File: config.mk
export PLATFORM = asap7
export DESIGN_NAME = key_loader
export DESIGN_NICKNAME = d
export VERILOG_FILES = /design/src/rtl/rc4_pkg.sv /design/src/rtl/key_buf.sv /design/src/rtl/key_loader.sv
export SDC_FILE = /design/constraint.sdc
export NUM_CORES = 1
export LEC_CHECK = 0
export BUFFER_PORTS_ARGS = -buffer_cell BUFx4_ASAP7_75t_R
export CORE_UTILIZATION = 50
export CORNER = TC
export CTS_CLUSTER_SIZE = 25
export DETAILED_ROUTE_END_ITERATION = 7
export PLACE_DENSITY = 0.66
export SYNTH_ARGS = -nofsm -noshare
export SYNTH_HDL_FRONTEND = slang
export SYNTH_HIERARCHICAL = 1
export SYNTH_MINIMUM_KEEP_SIZE = 0
export SYNTH_SLANG_ARGS = --single-unit
File: constraint.sdc
# times in ps, capacitances in fF
create_clock -name clk -period 475 [get_ports clk]
set_input_delay 47.5 -clock clk [delete_from_list [all_inputs] [get_ports clk]]
set_output_delay 47.5 -clock clk [all_outputs]
set_load 10 [all_outputs]
File: src/rtl/rc4_pkg.sv
// -----------------------------------------------------------------------------
// rc4_pkg
// Shared definitions for the RC4 key path: the key_loader feeder, key_gene and
// the keystream consumer all import this package.
//   RC4_N        : size of the RC4 permutation (bytes streamed per key load)
//   KEY_MAX_DEF  : default maximum key length in bytes
//   KLEN_W_DEF   : default width of key length / write pointer (clog2(KEY_MAX+1))
//   state_e      : key_loader FSM states
// -----------------------------------------------------------------------------
package rc4_pkg;

    localparam int RC4_N       = 256;
    localparam int KEY_MAX_DEF = 16;
    localparam int KLEN_W_DEF  = 5;

    typedef enum logic [1:0] {
        IDLE   = 2'd0,
        STREAM = 2'd1,
        DONE   = 2'd2
    } state_e;

endpackage

File: src/rtl/key_buf.sv
// -----------------------------------------------------------------------------
// key_buf
// KEY_MAX x 8 key register file with an append-style write pointer.
//   clk       : system clock
//   rst       : asynchronous active-high reset (clears the write pointer only)
//   wr_en_i   : append wr_data_i at the write pointer (dropped when full)
//   wr_data_i : byte to append
//   clr_i     : clear the write pointer (has priority over a write)
//   rd_idx_i  : read index
//   rd_data_o : combinational read of entry rd_idx_i
//   wp_o      : current write pointer = number of bytes held
//   full_o    : buffer holds KEY_MAX bytes
// -----------------------------------------------------------------------------
module key_buf #(
    parameter int KEY_MAX = 16,
    parameter int KLEN_W  = 5
) (
    input  logic              clk,
    input  logic              rst,
    input  logic              wr_en_i,
    input  logic [7:0]        wr_data_i,
    input  logic              clr_i,
    input  logic [KLEN_W-1:0] rd_idx_i,
    output logic [7:0]        rd_data_o,
    output logic [KLEN_W-1:0] wp_o,
    output logic              full_o
);

    logic [7:0]        mem_q [KEY_MAX];
    logic [KLEN_W-1:0] wp_q;
    logic [KLEN_W-1:0] wp_d;
    logic              wr_ok;

    assign full_o = (wp_q == KLEN_W'(KEY_MAX));
    assign wr_ok  = wr_en_i && !full_o && !clr_i;
    assign wp_o   = wp_q;

    always_comb begin
        wp_d = wp_q;
        if (clr_i) begin
            wp_d = '0;
        end else if (wr_ok) begin
            wp_d = wp_q + KLEN_W'(1);
        end
    end

    always_ff @(posedge clk or posedge rst) begin
        if (rst) begin
            wp_q <= '0;
        end else begin
            wp_q <= wp_d;
        end
    end

    // Contents are not reset: they are meaningless until rewritten.
    always_ff @(posedge clk) begin
        if (wr_ok) begin
            mem_q[wp_q] <= wr_data_i;
        end
    end

    // Indices beyond KEY_MAX-1 cannot occur in normal use; guard them anyway.
    always_comb begin
        rd_data_o = 8'h00;
        if (int'(rd_idx_i) < KEY_MAX) begin
            rd_data_o = mem_q[rd_idx_i];
        end
    end

endmodule

File: src/rtl/key_loader.sv
// -----------------------------------------------------------------------------
// key_loader
// Host-side feeder for the RC4 KSA generator. Collects a 1..KEY_MAX byte key,
// then streams 256 bytes key[i mod len] over a valid/ready handshake.
//   clk, rst     : clock / asynchronous active-high reset
//   key_wr_en    : append key_wr_data to the key buffer (IDLE only)
//   key_wr_data  : key byte
//   key_len      : key length, sampled on start
//   start        : begin streaming (IDLE only)
//   abort        : cancel streaming; also clears the key buffer pointer
//   key_init     : byte presented downstream (registered)
//   key_rvalid   : key_init valid
//   key_rready   : downstream accepts key_init
//   busy         : streaming in progress
//   done         : one-cycle pulse after the 256th transfer
//   err          : one-cycle pulse on a rejected start or overflow write
// -----------------------------------------------------------------------------
module key_loader
    import rc4_pkg::*;
#(
    parameter int KEY_MAX = KEY_MAX_DEF,
    parameter int KLEN_W  = KLEN_W_DEF
) (
    input  logic              clk,
    input  logic              rst,
    input  logic              key_wr_en,
    input  logic [7:0]        key_wr_data,
    input  logic [KLEN_W-1:0] key_len,
    input  logic              start,
    input  logic              abort,
    output logic [7:0]        key_init,
    output logic              key_rvalid,
    input  logic              key_rready,
    output logic              busy,
    output logic              done,
    output logic              err
);

    state_e            state_q, state_d;
    logic [KLEN_W-1:0] len_q, len_d;
    logic [KLEN_W-1:0] idx_q, idx_d;
    logic [7:0]        cnt_q, cnt_d;
    logic [7:0]        key_init_q, key_init_d;
    logic              rvalid_q, rvalid_d;
    logic              busy_q, busy_d;
    logic              done_q, done_d;
    logic              err_q, err_d;

    logic              buf_wr;
    logic              buf_clr;
    logic [KLEN_W-1:0] buf_rd_idx;
    logic [7:0]        buf_rd_data;
    logic [KLEN_W-1:0] buf_wp;
    logic              buf_full;
    logic [KLEN_W-1:0] idx_next;
    logic              start_bad;

    key_buf #(
        .KEY_MAX (KEY_MAX),
        .KLEN_W  (KLEN_W)
    ) u_key_buf (
        .clk       (clk),
        .rst       (rst),
        .wr_en_i   (buf_wr),
        .wr_data_i (key_wr_data),
        .clr_i     (buf_clr),
        .rd_idx_i  (buf_rd_idx),
        .rd_data_o (buf_rd_data),
        .wp_o      (buf_wp),
        .full_o    (buf_full)
    );

    // Start is checked against the pointer before any same-cycle write lands.
    assign start_bad = (key_len == '0) || (int'(key_len) > KEY_MAX) || (key_len > buf_wp);
    assign idx_next  = (idx_q == len_q - KLEN_W'(1)) ? '0 : idx_q + KLEN_W'(1);

    always_comb begin
        state_d    = state_q;
        len_d      = len_q;
        idx_d      = idx_q;
        cnt_d      = cnt_q;
        key_init_d = key_init_q;
        rvalid_d   = rvalid_q;
        busy_d     = busy_q;
        done_d     = 1'b0;
        err_d      = 1'b0;
        buf_wr     = 1'b0;
        buf_clr    = 1'b0;
        buf_rd_idx = '0;

        case (state_q)
            IDLE: begin
                buf_wr  = key_wr_en;
                buf_clr = abort;
                if (key_wr_en && buf_full) begin
                    err_d = 1'b1;
                end
                if (start) begin
                    if (start_bad) begin
                        err_d = 1'b1;
                    end else begin
                        len_d      = key_len;
                        idx_d      = '0;
                        cnt_d      = '0;
                        buf_rd_idx = '0;
                        key_init_d = buf_rd_data;
                        rvalid_d   = 1'b1;
                        busy_d     = 1'b1;
                        state_d    = STREAM;
                    end
                end
            end

            STREAM: begin
                if (abort) begin
                    rvalid_d = 1'b0;
                    busy_d   = 1'b0;
                    buf_clr  = 1'b1;
                    state_d  = IDLE;
                end else if (rvalid_q && key_rready) begin
                    if (cnt_q == 8'(RC4_N - 1)) begin
                        rvalid_d = 1'b0;
                        busy_d   = 1'b0;
                        done_d   = 1'b1;
                        state_d  = DONE;
                    end else begin
                        // Prefetch the next byte so transfers run every cycle.
                        idx_d      = idx_next;
                        buf_rd_idx = idx_next;
                        key_init_d = buf_rd_data;
                        cnt_d      = cnt_q + 8'd1;
                    end
                end
            end

            DONE: begin
                // Force a fresh key load before the next start.
                buf_clr = 1'b1;
                state_d = IDLE;
            end

            default: begin
                state_d = IDLE;
            end
        endcase
    end

    always_ff @(posedge clk or posedge rst) begin
        if (rst) begin
            state_q    <= IDLE;
            len_q      <= '0;
            idx_q      <= '0;
            cnt_q      <= '0;
            key_init_q <= '0;
            rvalid_q   <= 1'b0;
            busy_q     <= 1'b0;
            done_q     <= 1'b0;
            err_q      <= 1'b0;
        end else begin
            state_q    <= state_d;
            len_q      <= len_d;
            idx_q      <= idx_d;
            cnt_q      <= cnt_d;
            key_init_q <= key_init_d;
            rvalid_q   <= rvalid_d;
            busy_q     <= busy_d;
            done_q     <= done_d;
            err_q      <= err_d;
        end
    end

    assign key_init   = key_init_q;
    assign key_rvalid = rvalid_q;
    assign busy       = busy_q;
    assign done       = done_q;
    assign err        = err_q;

endmodule

==> reports/metrics.csv, run 1 <==
metric,value,unit
Final Hold Fails,0,
Min-Delay Path Class,in2reg,
Top Family by Delay on Critical Path,simple AND/OR/NAND/NOR gates,
Setup WS post-layout,7.45,ps
Die H,17.2,um
share of cells above drive strength 1,31.3,%
All-Layer GR Usage,9.27,%
crit path DAT,533,ps
clk sinks,164,
worst path bufs/invs,1,
startpoint types,register,
sequential share of the synthesized area,43.8,%
Hold Startpoint,key_wr_data[3],
worst slew pin tran,172,ps
Vias/cell,7.31,
top-area cell type share of the netlist area,32.1,%
cell taking the most area after synthesis,DFFHQNx1,
synthesized area,116,um2
HPWL Detailed,1560,um
DR WL/cell,2.17,um
Final GP Congestion,0.583,
Leak,118,nW
drt total wl,2260,um
most frequent cell after synthesis,AO21x1,
clk buf depth,2,
I/O Buffers,30,
first-pass GRT wire length,3570,um
P per Cell Area,9260,nW/um2
top flip-flop cell by instance count after synthesis,DFFHQNx1,
maximum vdd drop,3.74,mV
setup violators final,0,
DR pass1 iterations,4,
fill count,1173,
Clock Latency Late Sink,87,ps
die width,17.2,um
average size of a mapped cell,0.134,um2
minimum clock period,468,ps
max frequency,2140,MHz
setup_tns,0,ps
DRT iter0 DRCs,189,
synth cell count leaders,"AO21x1, DFFHQNx1, NOR2x1",
"most used cell, CP",AND3x1,
Worst-path clk slew,17,ps
part of the cycle the worst path needs,98.4,%
routed vias,7593,
TritonCTS buffer count,17,
Diodes inserted,0,
DRT antenna net count,0,
Area growth syn-to-layout,9.02,%
CP Max Fanout,35,
die area,297,um2
max cap viols,0,
Seq cells post-synth,164,
largest net degree at the start of global routing,36,
"top cells by area, synth","DFFHQNx1, DFFASRHQNx1, AO21x1",
"Distinct cells, synth",42,
worst slack at placement,4.24,ps
Async SR Flop Fraction,22.0,%
Critical Path End Type,register,
CTS tree,done,
crit-path max cell delay,71,ps
unrepaired setup endpoints after global routing,no,
Rows,56,
# H-tree levels,4,
Reg2Reg Launch Point,len_q[2],
vias in the first global route,6972,
Clock Skews,8.07,ps
# DRC,0,
Cells after Synth,869,
"Req. time, crit path",541,ps
top-level port count,31,
Worst Setup SP,len_q[2],
sequential power share,44.8,%
status,"finished, final reports clean",
crit path cell chain,XNOR2x2 -> OR5x1 -> AND3x1 -> OR3x2 -> AND3x1 -> BUFx10 -> AND2x2 -> AO21x1 -> AO22x1 -> AO221x1 -> OAI22x1 -> AO21x2,
total gr overflow,0,
"Max stage delay cell, worst path",DFFASRHQNx1,
internal power,0.000844,W
CTS Root Cell,BUFx4,
Initial Util,50.7,%
Core ar.,229,um2
NetSw,0.000330,W
Rel. slew slack,46.2,%
clock share of power,33.7,%
Worst Setup Path Type,reg2reg,
power share of the combinational group,21.5,%
switch share,28.1,%
final slew viol count,0,
synth warn,33,
Final nets,933,
cells by family (layout without fill, tap and decap cells):
group,count (synthesis),after routing,share of synthesized area (%)
AO/OA/AOI/OAI,282,282,24.5
XOR/XNOR,10,10,1.38
buffers and inverters,111,135,6.82
flip-flops,164,164,43.8
other,2,36,0.0753
AND/OR/NAND/NOR,300,300,23.4
flip-flops by register name, summed over array words and instances, names as in the netlist:
name and cells:
idx_q 5, key_init 8, u_key_buf/mem_q 128, state_q 2, busy 1, len_q 5, done 1, cnt_q 8
err 1, u_key_buf/wp_o 5
area by class of cell:
class | count | area [um2] | area share [%]
Clock buffer | 25 | 5.22 | 4.12
Inverter | 45 | 2.13 | 1.68
Sequential cell | 164 | 51.0 | 40.2
Tie cell | 36 | 1.57 | 1.24
Multi-Input combinational cell | 592 | 57.3 | 45.2
Timing Repair Buffer | 58 | 5.67 | 4.48
Clock inverter | 7 | 0.642 | 0.506
Tap cell | 112 | 3.27 | 2.58
power by group through the flow:
| stage | logic (W) | registers (W) | clock network, W |
|---|---|---|---|
| after floorplan | 0.000208 | 0.000532 | 0 |
| after global placement | 0.000244 | 0.000537 | 0 |
| after detailed placement | 0.000247 | 0.000538 | 0 |
| after CTS | 0.000252 | 0.000526 | 0.000399 |
| after global routing | 0.000263 | 0.000529 | 0.000411 |
| final | 0.000252 | 0.000526 | 0.000396 |
through the flow:
| stage | total power (W) | util, % | hold slack, ps | std cells | area (um2) |
|---|---|---|---|---|---|
| floorplan | 0.000740 | - | 37.0 | 903 | 118 |
| global placement | 0.000782 | 52.2 | 59.3 | 995 | 120 |
| detailed placement | 0.000785 | 52.2 | 60.5 | 995 | 120 |
| CTS | 0.00118 | 55.1 | 4.21 | 1038 | 126 |
| global route | 0.00120 | 55.2 | 1.60 | 1039 | 127 |
| finish | 0.00117 | 55.2 | 5.32 | 1039 | 127 |
layer usage:
layer  vias up  global-route usage [%]  wire [um]
M7           -                       0          0
M3         353                    18.4       1110
M1        2989                       -          -
M2        4219                    23.0        959
M4          32                    2.17        161
M6           0                       0          0
M5           0                    1.57         29
final timing paths:
path / end / slack [ps] / depth (start not counted)
hold / removal: u_key_buf/mem_q[8][3] / 5 / 2
setup / recovery: key_init[7] / 7 / 12
setup reg to reg: key_init[7] / 7 / 12
hold reg to reg: cnt_q[7] / 60 / 1
max in group asynchronous: key_init[0] / 417 / 4
min in group asynchronous: u_key_buf/wp_o[1] / 9 / 4
what timing repair did:
action	CTS	global route
endpoints found under the hold margin	12	0
setup buffers	2	1
gates resized for setup	0	5
pin swaps	0	0
hold buffers	9	0
setup endpoints to repair	1	8
layout by cell type (no fill, tap or decap), drive strengths merged, types with 2 or more instances in the layout:
master | synthesis | final
AO221 | 9 | 9
OA21 | 74 | 74
AOI22 | 2 | 2
XOR2 | 3 | 3
NOR2 | 83 | 83
OA22 | 2 | 2
OAI22 | 9 | 9
TIEHI | 2 | 36
AO22 | 9 | 9
OA211 | 2 | 2
AO21 | 159 | 159
AO222 | 7 | 7
AND3 | 18 | 18
OR5 | 7 | 7
BUF | 66 | 83
AND2 | 78 | 78
XNOR2 | 7 | 7
DFFASRHQN | 36 | 36
OR2 | 6 | 6
OR3 | 7 | 7
OR4 | 11 | 11
AOI21 | 3 | 3
AND4 | 7 | 7
NAND2 | 83 | 83
INV | 45 | 52
DFFHQN | 128 | 128
OAI21 | 4 | 4
(Power assumes the default switching activity.)
==> run 2: changes to the inputs <==
==> constraint.sdc (replaced) <==
# times in ps, capacitances in fF
create_clock -name clk -period 475 [get_ports clk]
set_input_delay 95 -clock clk [delete_from_list [all_inputs] [get_ports clk]]
set_output_delay 95 -clock clk [all_outputs]
set_load 10 [all_outputs]
==> reports/metrics.csv, run 2 (synthesized netlist as in run 1, its figures left out) <==
metric,value,unit,change
status,"finished, final reports clean",,unchanged
Util after Layout,55.6,%,was 55.2%
TritonCTS buffer count,17,,unchanged
maximum vdd drop,3.63,mV,was 3.74 mV
Worst-path clk slew,18,ps,was 17 ps
P per Cell Area,9480,nW/um2,was 9260 nW/um2
DR pass1 iterations,4,,unchanged
total gr overflow,0,,unchanged
die width,17.2,um,unchanged
CP Max Fanout,49,,was 35
Rel. slew slack,46.4,%,was 46.2%
max frequency,2160,MHz,was 2140 MHz
unrepaired setup endpoints after global routing,no,,unchanged
Clock Skews,6.20,ps,was 8.07 ps
routed vias,7775,,was 7593
All-Layer GR Usage,9.75,%,was 9.27%
"Req. time, crit path",538,ps,was 541 ps
Min-Delay Path Class,in2async,,was in2reg
top-level port count,31,,unchanged
Total Power,0.00121,W,was 0.00117 W
most frequent cells in the layout,"AO21x1, DFFHQNx1, NOR2x1",,unchanged
max reg flops,128,,unchanged
Final nets,930,,was 933
"most common cell after layout, fill and taps aside",AO21x1,,unchanged
Final Hold Fails,0,,unchanged
drt total wl,2370,um,was 2260 um
# DRC,0,,unchanged
die area,297,um2,unchanged
part of the cycle the worst path needs,97.6,%,was 98.4%
Placed Cells incl. Taps,1004,,was 995
Diodes inserted,0,,unchanged
Critical Path End Type,register,,unchanged
startpoint types,register,,unchanged
final slew viol count,0,,unchanged
first-pass GRT wire length,3720,um,was 3570 um
setup_tns,0,ps,unchanged
HPWL Detailed,1650,um,was 1560 um
largest reg by FF count,u_key_buf/mem_q,,unchanged
DRT iter0 DRCs,128,,was 189
Leak,119,nW,was 118 nW
minimum clock period,464,ps,was 468 ps
Final GP Congestion,0.577,,was 0.583
max cap viols,0,,unchanged
Initial Util,50.7,%,unchanged
Worst Setup Path Type,reg2reg,,unchanged
clk buf depth,2,,unchanged
largest net degree at the start of global routing,50,,was 36
worst slew pin tran,172,ps,about the same
DR WL/cell,2.29,um,was 2.17 um
CTS Root Cell,BUFx4,,unchanged
DRT antenna net count,0,,unchanged
Area growth syn-to-layout,9.71,%,was 9.02%
post-CTS setup repair buffer count,0,,was 2
I/O Buffers,30,,unchanged
Core ar.,229,um2,unchanged
# H-tree levels,4,,unchanged
post-CTS sizing,0,,unchanged
setup violators final,0,,unchanged
Vias/cell,7.50,,was 7.31
clk sinks,164,,unchanged
Die H,17.2,um,unchanged
Rows,56,,unchanged
crit path DAT,526,ps,was 533 ps
CTS tree,done,,unchanged
hold slack,22.0,ps,was 5.32 ps
Clock Latency Late Sink,84,ps,was 87 ps
vias in the first global route,7120,,was 6972
"Hold-fix buffers, CTS",0,,was 9
fill count,1157,,was 1173
final non-filler cell total,1036,,was 1039
share of cells above drive strength 1,31.1,%,was 31.3%
run 2: changes by cell type in the layout (fill, tap and decap cells not counted), sizes merged:
cell | before | now
INV | 52 | 51
CKINVDC | 0 | 2
BUF | 83 | 79
run 2: worst max-delay path, stage by stage, from the launching register on:
cell         delay [ps]
DFFASRHQNx1          72
XNOR2x2              41
OR5x1                46
AND3x1               19
OR3x2                42
AND3x1               29
BUFx10               38
AND2x2               31
AO21x1               22
AO22x1               26
AO221x1              35
OAI22x1              14
AO21x1               20
run 2: power by group:
group | internal, W | switching (W) | total (W)
clock network | 0.000262 | 0.000169 | 0.000431
logic | 0.000127 | 0.000123 | 0.000250
registers | 0.000479 | 0.0000483 | 0.000528
total | 0.000868 | 0.000341 | 0.00121
run 2: cell type report:
type	count	area, um2	share of cell area, %
multi-input combinational	592	57.3	44.9
sequential	164	51.0	40.0
clock buffer	24	5.64	4.42
timing repair buffer	55	5.54	4.34
tap	112	3.27	2.56
inverter	45	2.08	1.63
tie	36	1.57	1.23
clock inverter	8	1.20	0.937
run 2: final timing paths:
kind	cells after the start	startpoint	slack, ps	end
min in group clk	2	key_len[0]	44	len_q[0]
max reg2reg	12	idx_q[2]	11	key_init[3]
min reg2reg	1	cnt_q[7]	59	cnt_q[7]
max in group asynchronous	3	rst	387	key_init[2]
min	2	rst	22	u_key_buf/wp_o[1]
max	12	idx_q[2]	11	key_init[3]
run 2: per-stage QoR:
step / worst slack [ps] / area (um2)
after CTS: 14.3 / 128
final: 11.4 / 128
after detailed placement: 19.1 / 121
after global placement: 23.3 / 121
after global routing: 2.56 / 128
after floorplan: 26.6 / 118
run 2: per-layer routing:
layer	wire length [um]	share of wire [%]	vias up	track usage, %
M5	31	1.3	0	1.80
M2	1010	43	4355	24.6
M4	183	7.7	32	1.93
M6	0	0	0	0
M7	0	0	-	0
M3	1140	48	405	19.2
M1	-	-	2983	-
==> run 3: changes to the inputs <==
--- a/config.mk
+++ b/config.mk
@@ -8,9 +8,11 @@
 export BUFFER_PORTS_ARGS = -buffer_cell BUFx4_ASAP7_75t_R
 export CORE_UTILIZATION = 50
 export CORNER = TC
+export CTS_BUF_LIST = BUFx8_ASAP7_75t_R
 export CTS_CLUSTER_SIZE = 25
 export DETAILED_ROUTE_END_ITERATION = 7
-export PLACE_DENSITY = 0.66
+export GPL_TIMING_DRIVEN = 1
+export PLACE_DENSITY = 0.68
 export SYNTH_ARGS = -nofsm -noshare
 export SYNTH_HDL_FRONTEND = slang
 export SYNTH_HIERARCHICAL = 1
==> constraint.sdc (replaced) <==
# times in ps, capacitances in fF
create_clock -name clk -period 385 [get_ports clk]
set_input_delay 77 -clock clk [delete_from_list [all_inputs] [get_ports clk]]
set_output_delay 77 -clock clk [all_outputs]
set_load 10 [all_outputs]
==> reports/metrics.csv, run 3 (synthesized netlist as in run 1, its figures left out) <==
metric,value,unit,change
status,finished with violations,,"was finished, final reports clean"
failing checks,negative setup slack,,
TritonCTS buffer count,17,,unchanged
max reg flops,128,,unchanged
worst slack at placement,-44.4,ps,was 19.1 ps
first-pass GRT wire length,3740,um,was 3720 um
max frequency,2360,MHz,was 2160 MHz
most frequent cells in the layout,"AO21x1, DFFHQNx1, NOR2x1, NAND2x1, OA21x2",,"was AO21x1, DFFHQNx1, NOR2x1"
Critical Path End Type,register,,unchanged
Rel. slew slack,65.9,%,was 46.4%
Clock Latency Late Sink,68,ps,was 84 ps
Min-Delay Path Class,in2async,,unchanged
largest net degree at the start of global routing,36,,was 50
clk buf depth,2,,unchanged
routed wl M4,216,um,was 183 um
HPWL Detailed,1600,um,was 1650 um
clk sinks,164,,unchanged
Vias/cell,7.26,,was 7.50
die area,297,um2,unchanged
setup violators final,8,,was 0
hold slack,18.4,ps,was 22.0 ps
power share of the combinational group,24.0,%,was 20.7%
I/O Buffers,30,,unchanged
switch share,31.3,%,was 28.2%
Rows,56,,unchanged
top-level port count,31,,unchanged
die width,17.2,um,unchanged
Setup WS post-layout,-39.2,ps,was 11.4 ps
"most common cell after layout, fill and taps aside",AO21x1,,unchanged
DR WL M3,1080,um,was 1140 um
All-Layer GR Usage,9.92,%,was 9.75%
NetSw,0.000429,W,was 0.000341 W
share of cells above drive strength 1,34.7,%,was 31.1%
DRT iter0 DRCs,244,,was 128
Util after Layout,57.4,%,was 55.6%
minimum clock period,424,ps,was 464 ps
CP Max Fanout,5,,was 49
Initial Util,50.7,%,unchanged
# DRC,0,,unchanged
fill count,1224,,was 1157
wire length on M2,1080,um,was 1010 um
clock share of power,28.9,%,was 35.6%
P per Cell Area,10400,nW/um2,was 9480 nW/um2
unrepaired setup endpoints after global routing,yes,,was no
crit path DAT,470,ps,was 526 ps
Die H,17.2,um,unchanged
Final GP Congestion,0.576,,was 0.577
Diodes inserted,0,,unchanged
Area growth syn-to-layout,13.3,%,was 9.71%
DR WL/cell,2.21,um,was 2.29 um
vias in the first global route,6938,,was 7120
max cap viols,0,,unchanged
Final nets,977,,was 930
maximum vdd drop,4.16,mV,was 3.63 mV
total gr overflow,0,,unchanged
largest reg by FF count,u_key_buf/mem_q,,unchanged
Total Power,0.00137,W,was 0.00121 W
internal power,0.000942,W,was 0.000868 W
Leak,129,nW,was 119 nW
Worst-path clk slew,22,ps,was 18 ps
drt total wl,2400,um,was 2370 um
"Req. time, crit path",431,ps,was 538 ps
final slew viol count,0,,unchanged
Final Hold Fails,0,,unchanged
startpoint types,register,,unchanged
DRT antenna net count,0,,unchanged
routed vias,7861,,was 7775
# H-tree levels,4,,unchanged
Core ar.,229,um2,unchanged
Clock Skews,7.55,ps,was 6.20 ps
sequential power share,47.0,%,was 43.7%
DR pass1 iterations,4,,unchanged
Worst Setup Path Type,reg2reg,,unchanged
part of the cycle the worst path needs,110,%,was 97.6%
worst slew pin tran,109,ps,was 172 ps
CTS tree,done,,unchanged
CTS Root Cell,BUFx8,,was BUFx4
[run 3: worst paths after layout]
check,startpoint,endpoint,slack [ps],cells after the start
max,len_q[2],key_init[7],-39,12
min,rst,u_key_buf/wp_o[0],18,2
max reg2reg,len_q[2],key_init[7],-39,12
min reg2reg,cnt_q[7],cnt_q[7],60,1
max in group asynchronous,rst,done,299,3
min in group clk,start,err,42,2
[run 3: timing repair]
item	CTS	global route
hold buffers	0	0
pin swaps	3	1
gates cloned	4	1
setup buffers	1	1
resized for setup	20	3
setup endpoints to repair	8	8
[run 3: area by class of cell]
type	count	area, um2	area share (%)
clock buffers	18	3.15	2.39
clock inverters	14	2.13	1.62
inverters	45	2.11	1.61
multi-input cells	592	57.8	43.9
flip-flops and latches	164	51.0	38.7
well taps	112	3.27	2.48
tie cells	36	1.57	1.20
repair buffers	102	10.6	8.08
[run 3: metrics by stage]
stage	cells	setup TNS, ps	cell area [um2]
2_1_floorplan	903	-320	118
3_3_place_gp	1044	-311	125
3_5_place_dp	1044	-335	125
4_1_cts	1081	-290	131
5_1_grt	1083	-373	132
6_report	1083	-302	132
[run 3: routing by layer]
layer	vias up	part of all wire, %	global-route usage (%)
M1	3077	-	-
M3	382	45	17.9
M6	0	0	0
M5	0	1.2	1.84
M2	4371	45	26.3
M7	-	0	0
M4	31	9.0	2.67
[run 3: worst max-delay path, cell delays in order (launching register included)]
cell	delay [ps]
DFFASRHQNx1	72
BUFx3	26
AND4x1	32
XNOR2x2	36
OR3x2	37
BUFx3	23
AND2x2	23
AND3x4	31
AND2x4	24
OA211x2	35
AO21x1	26
OAI22x1	12
AO21x2	24
[run 3: power by group through the flow]
stage	Clock (W)	Sequential, W	Combinational, W
6_report	0.000397	0.000645	0.000330
3_3_place_gp	0	0.000662	0.000326
5_1_grt	0.000412	0.000649	0.000345
4_1_cts	0.000399	0.000645	0.000330
2_1_floorplan	0	0.000657	0.000256
3_5_place_dp	0	0.000661	0.000329
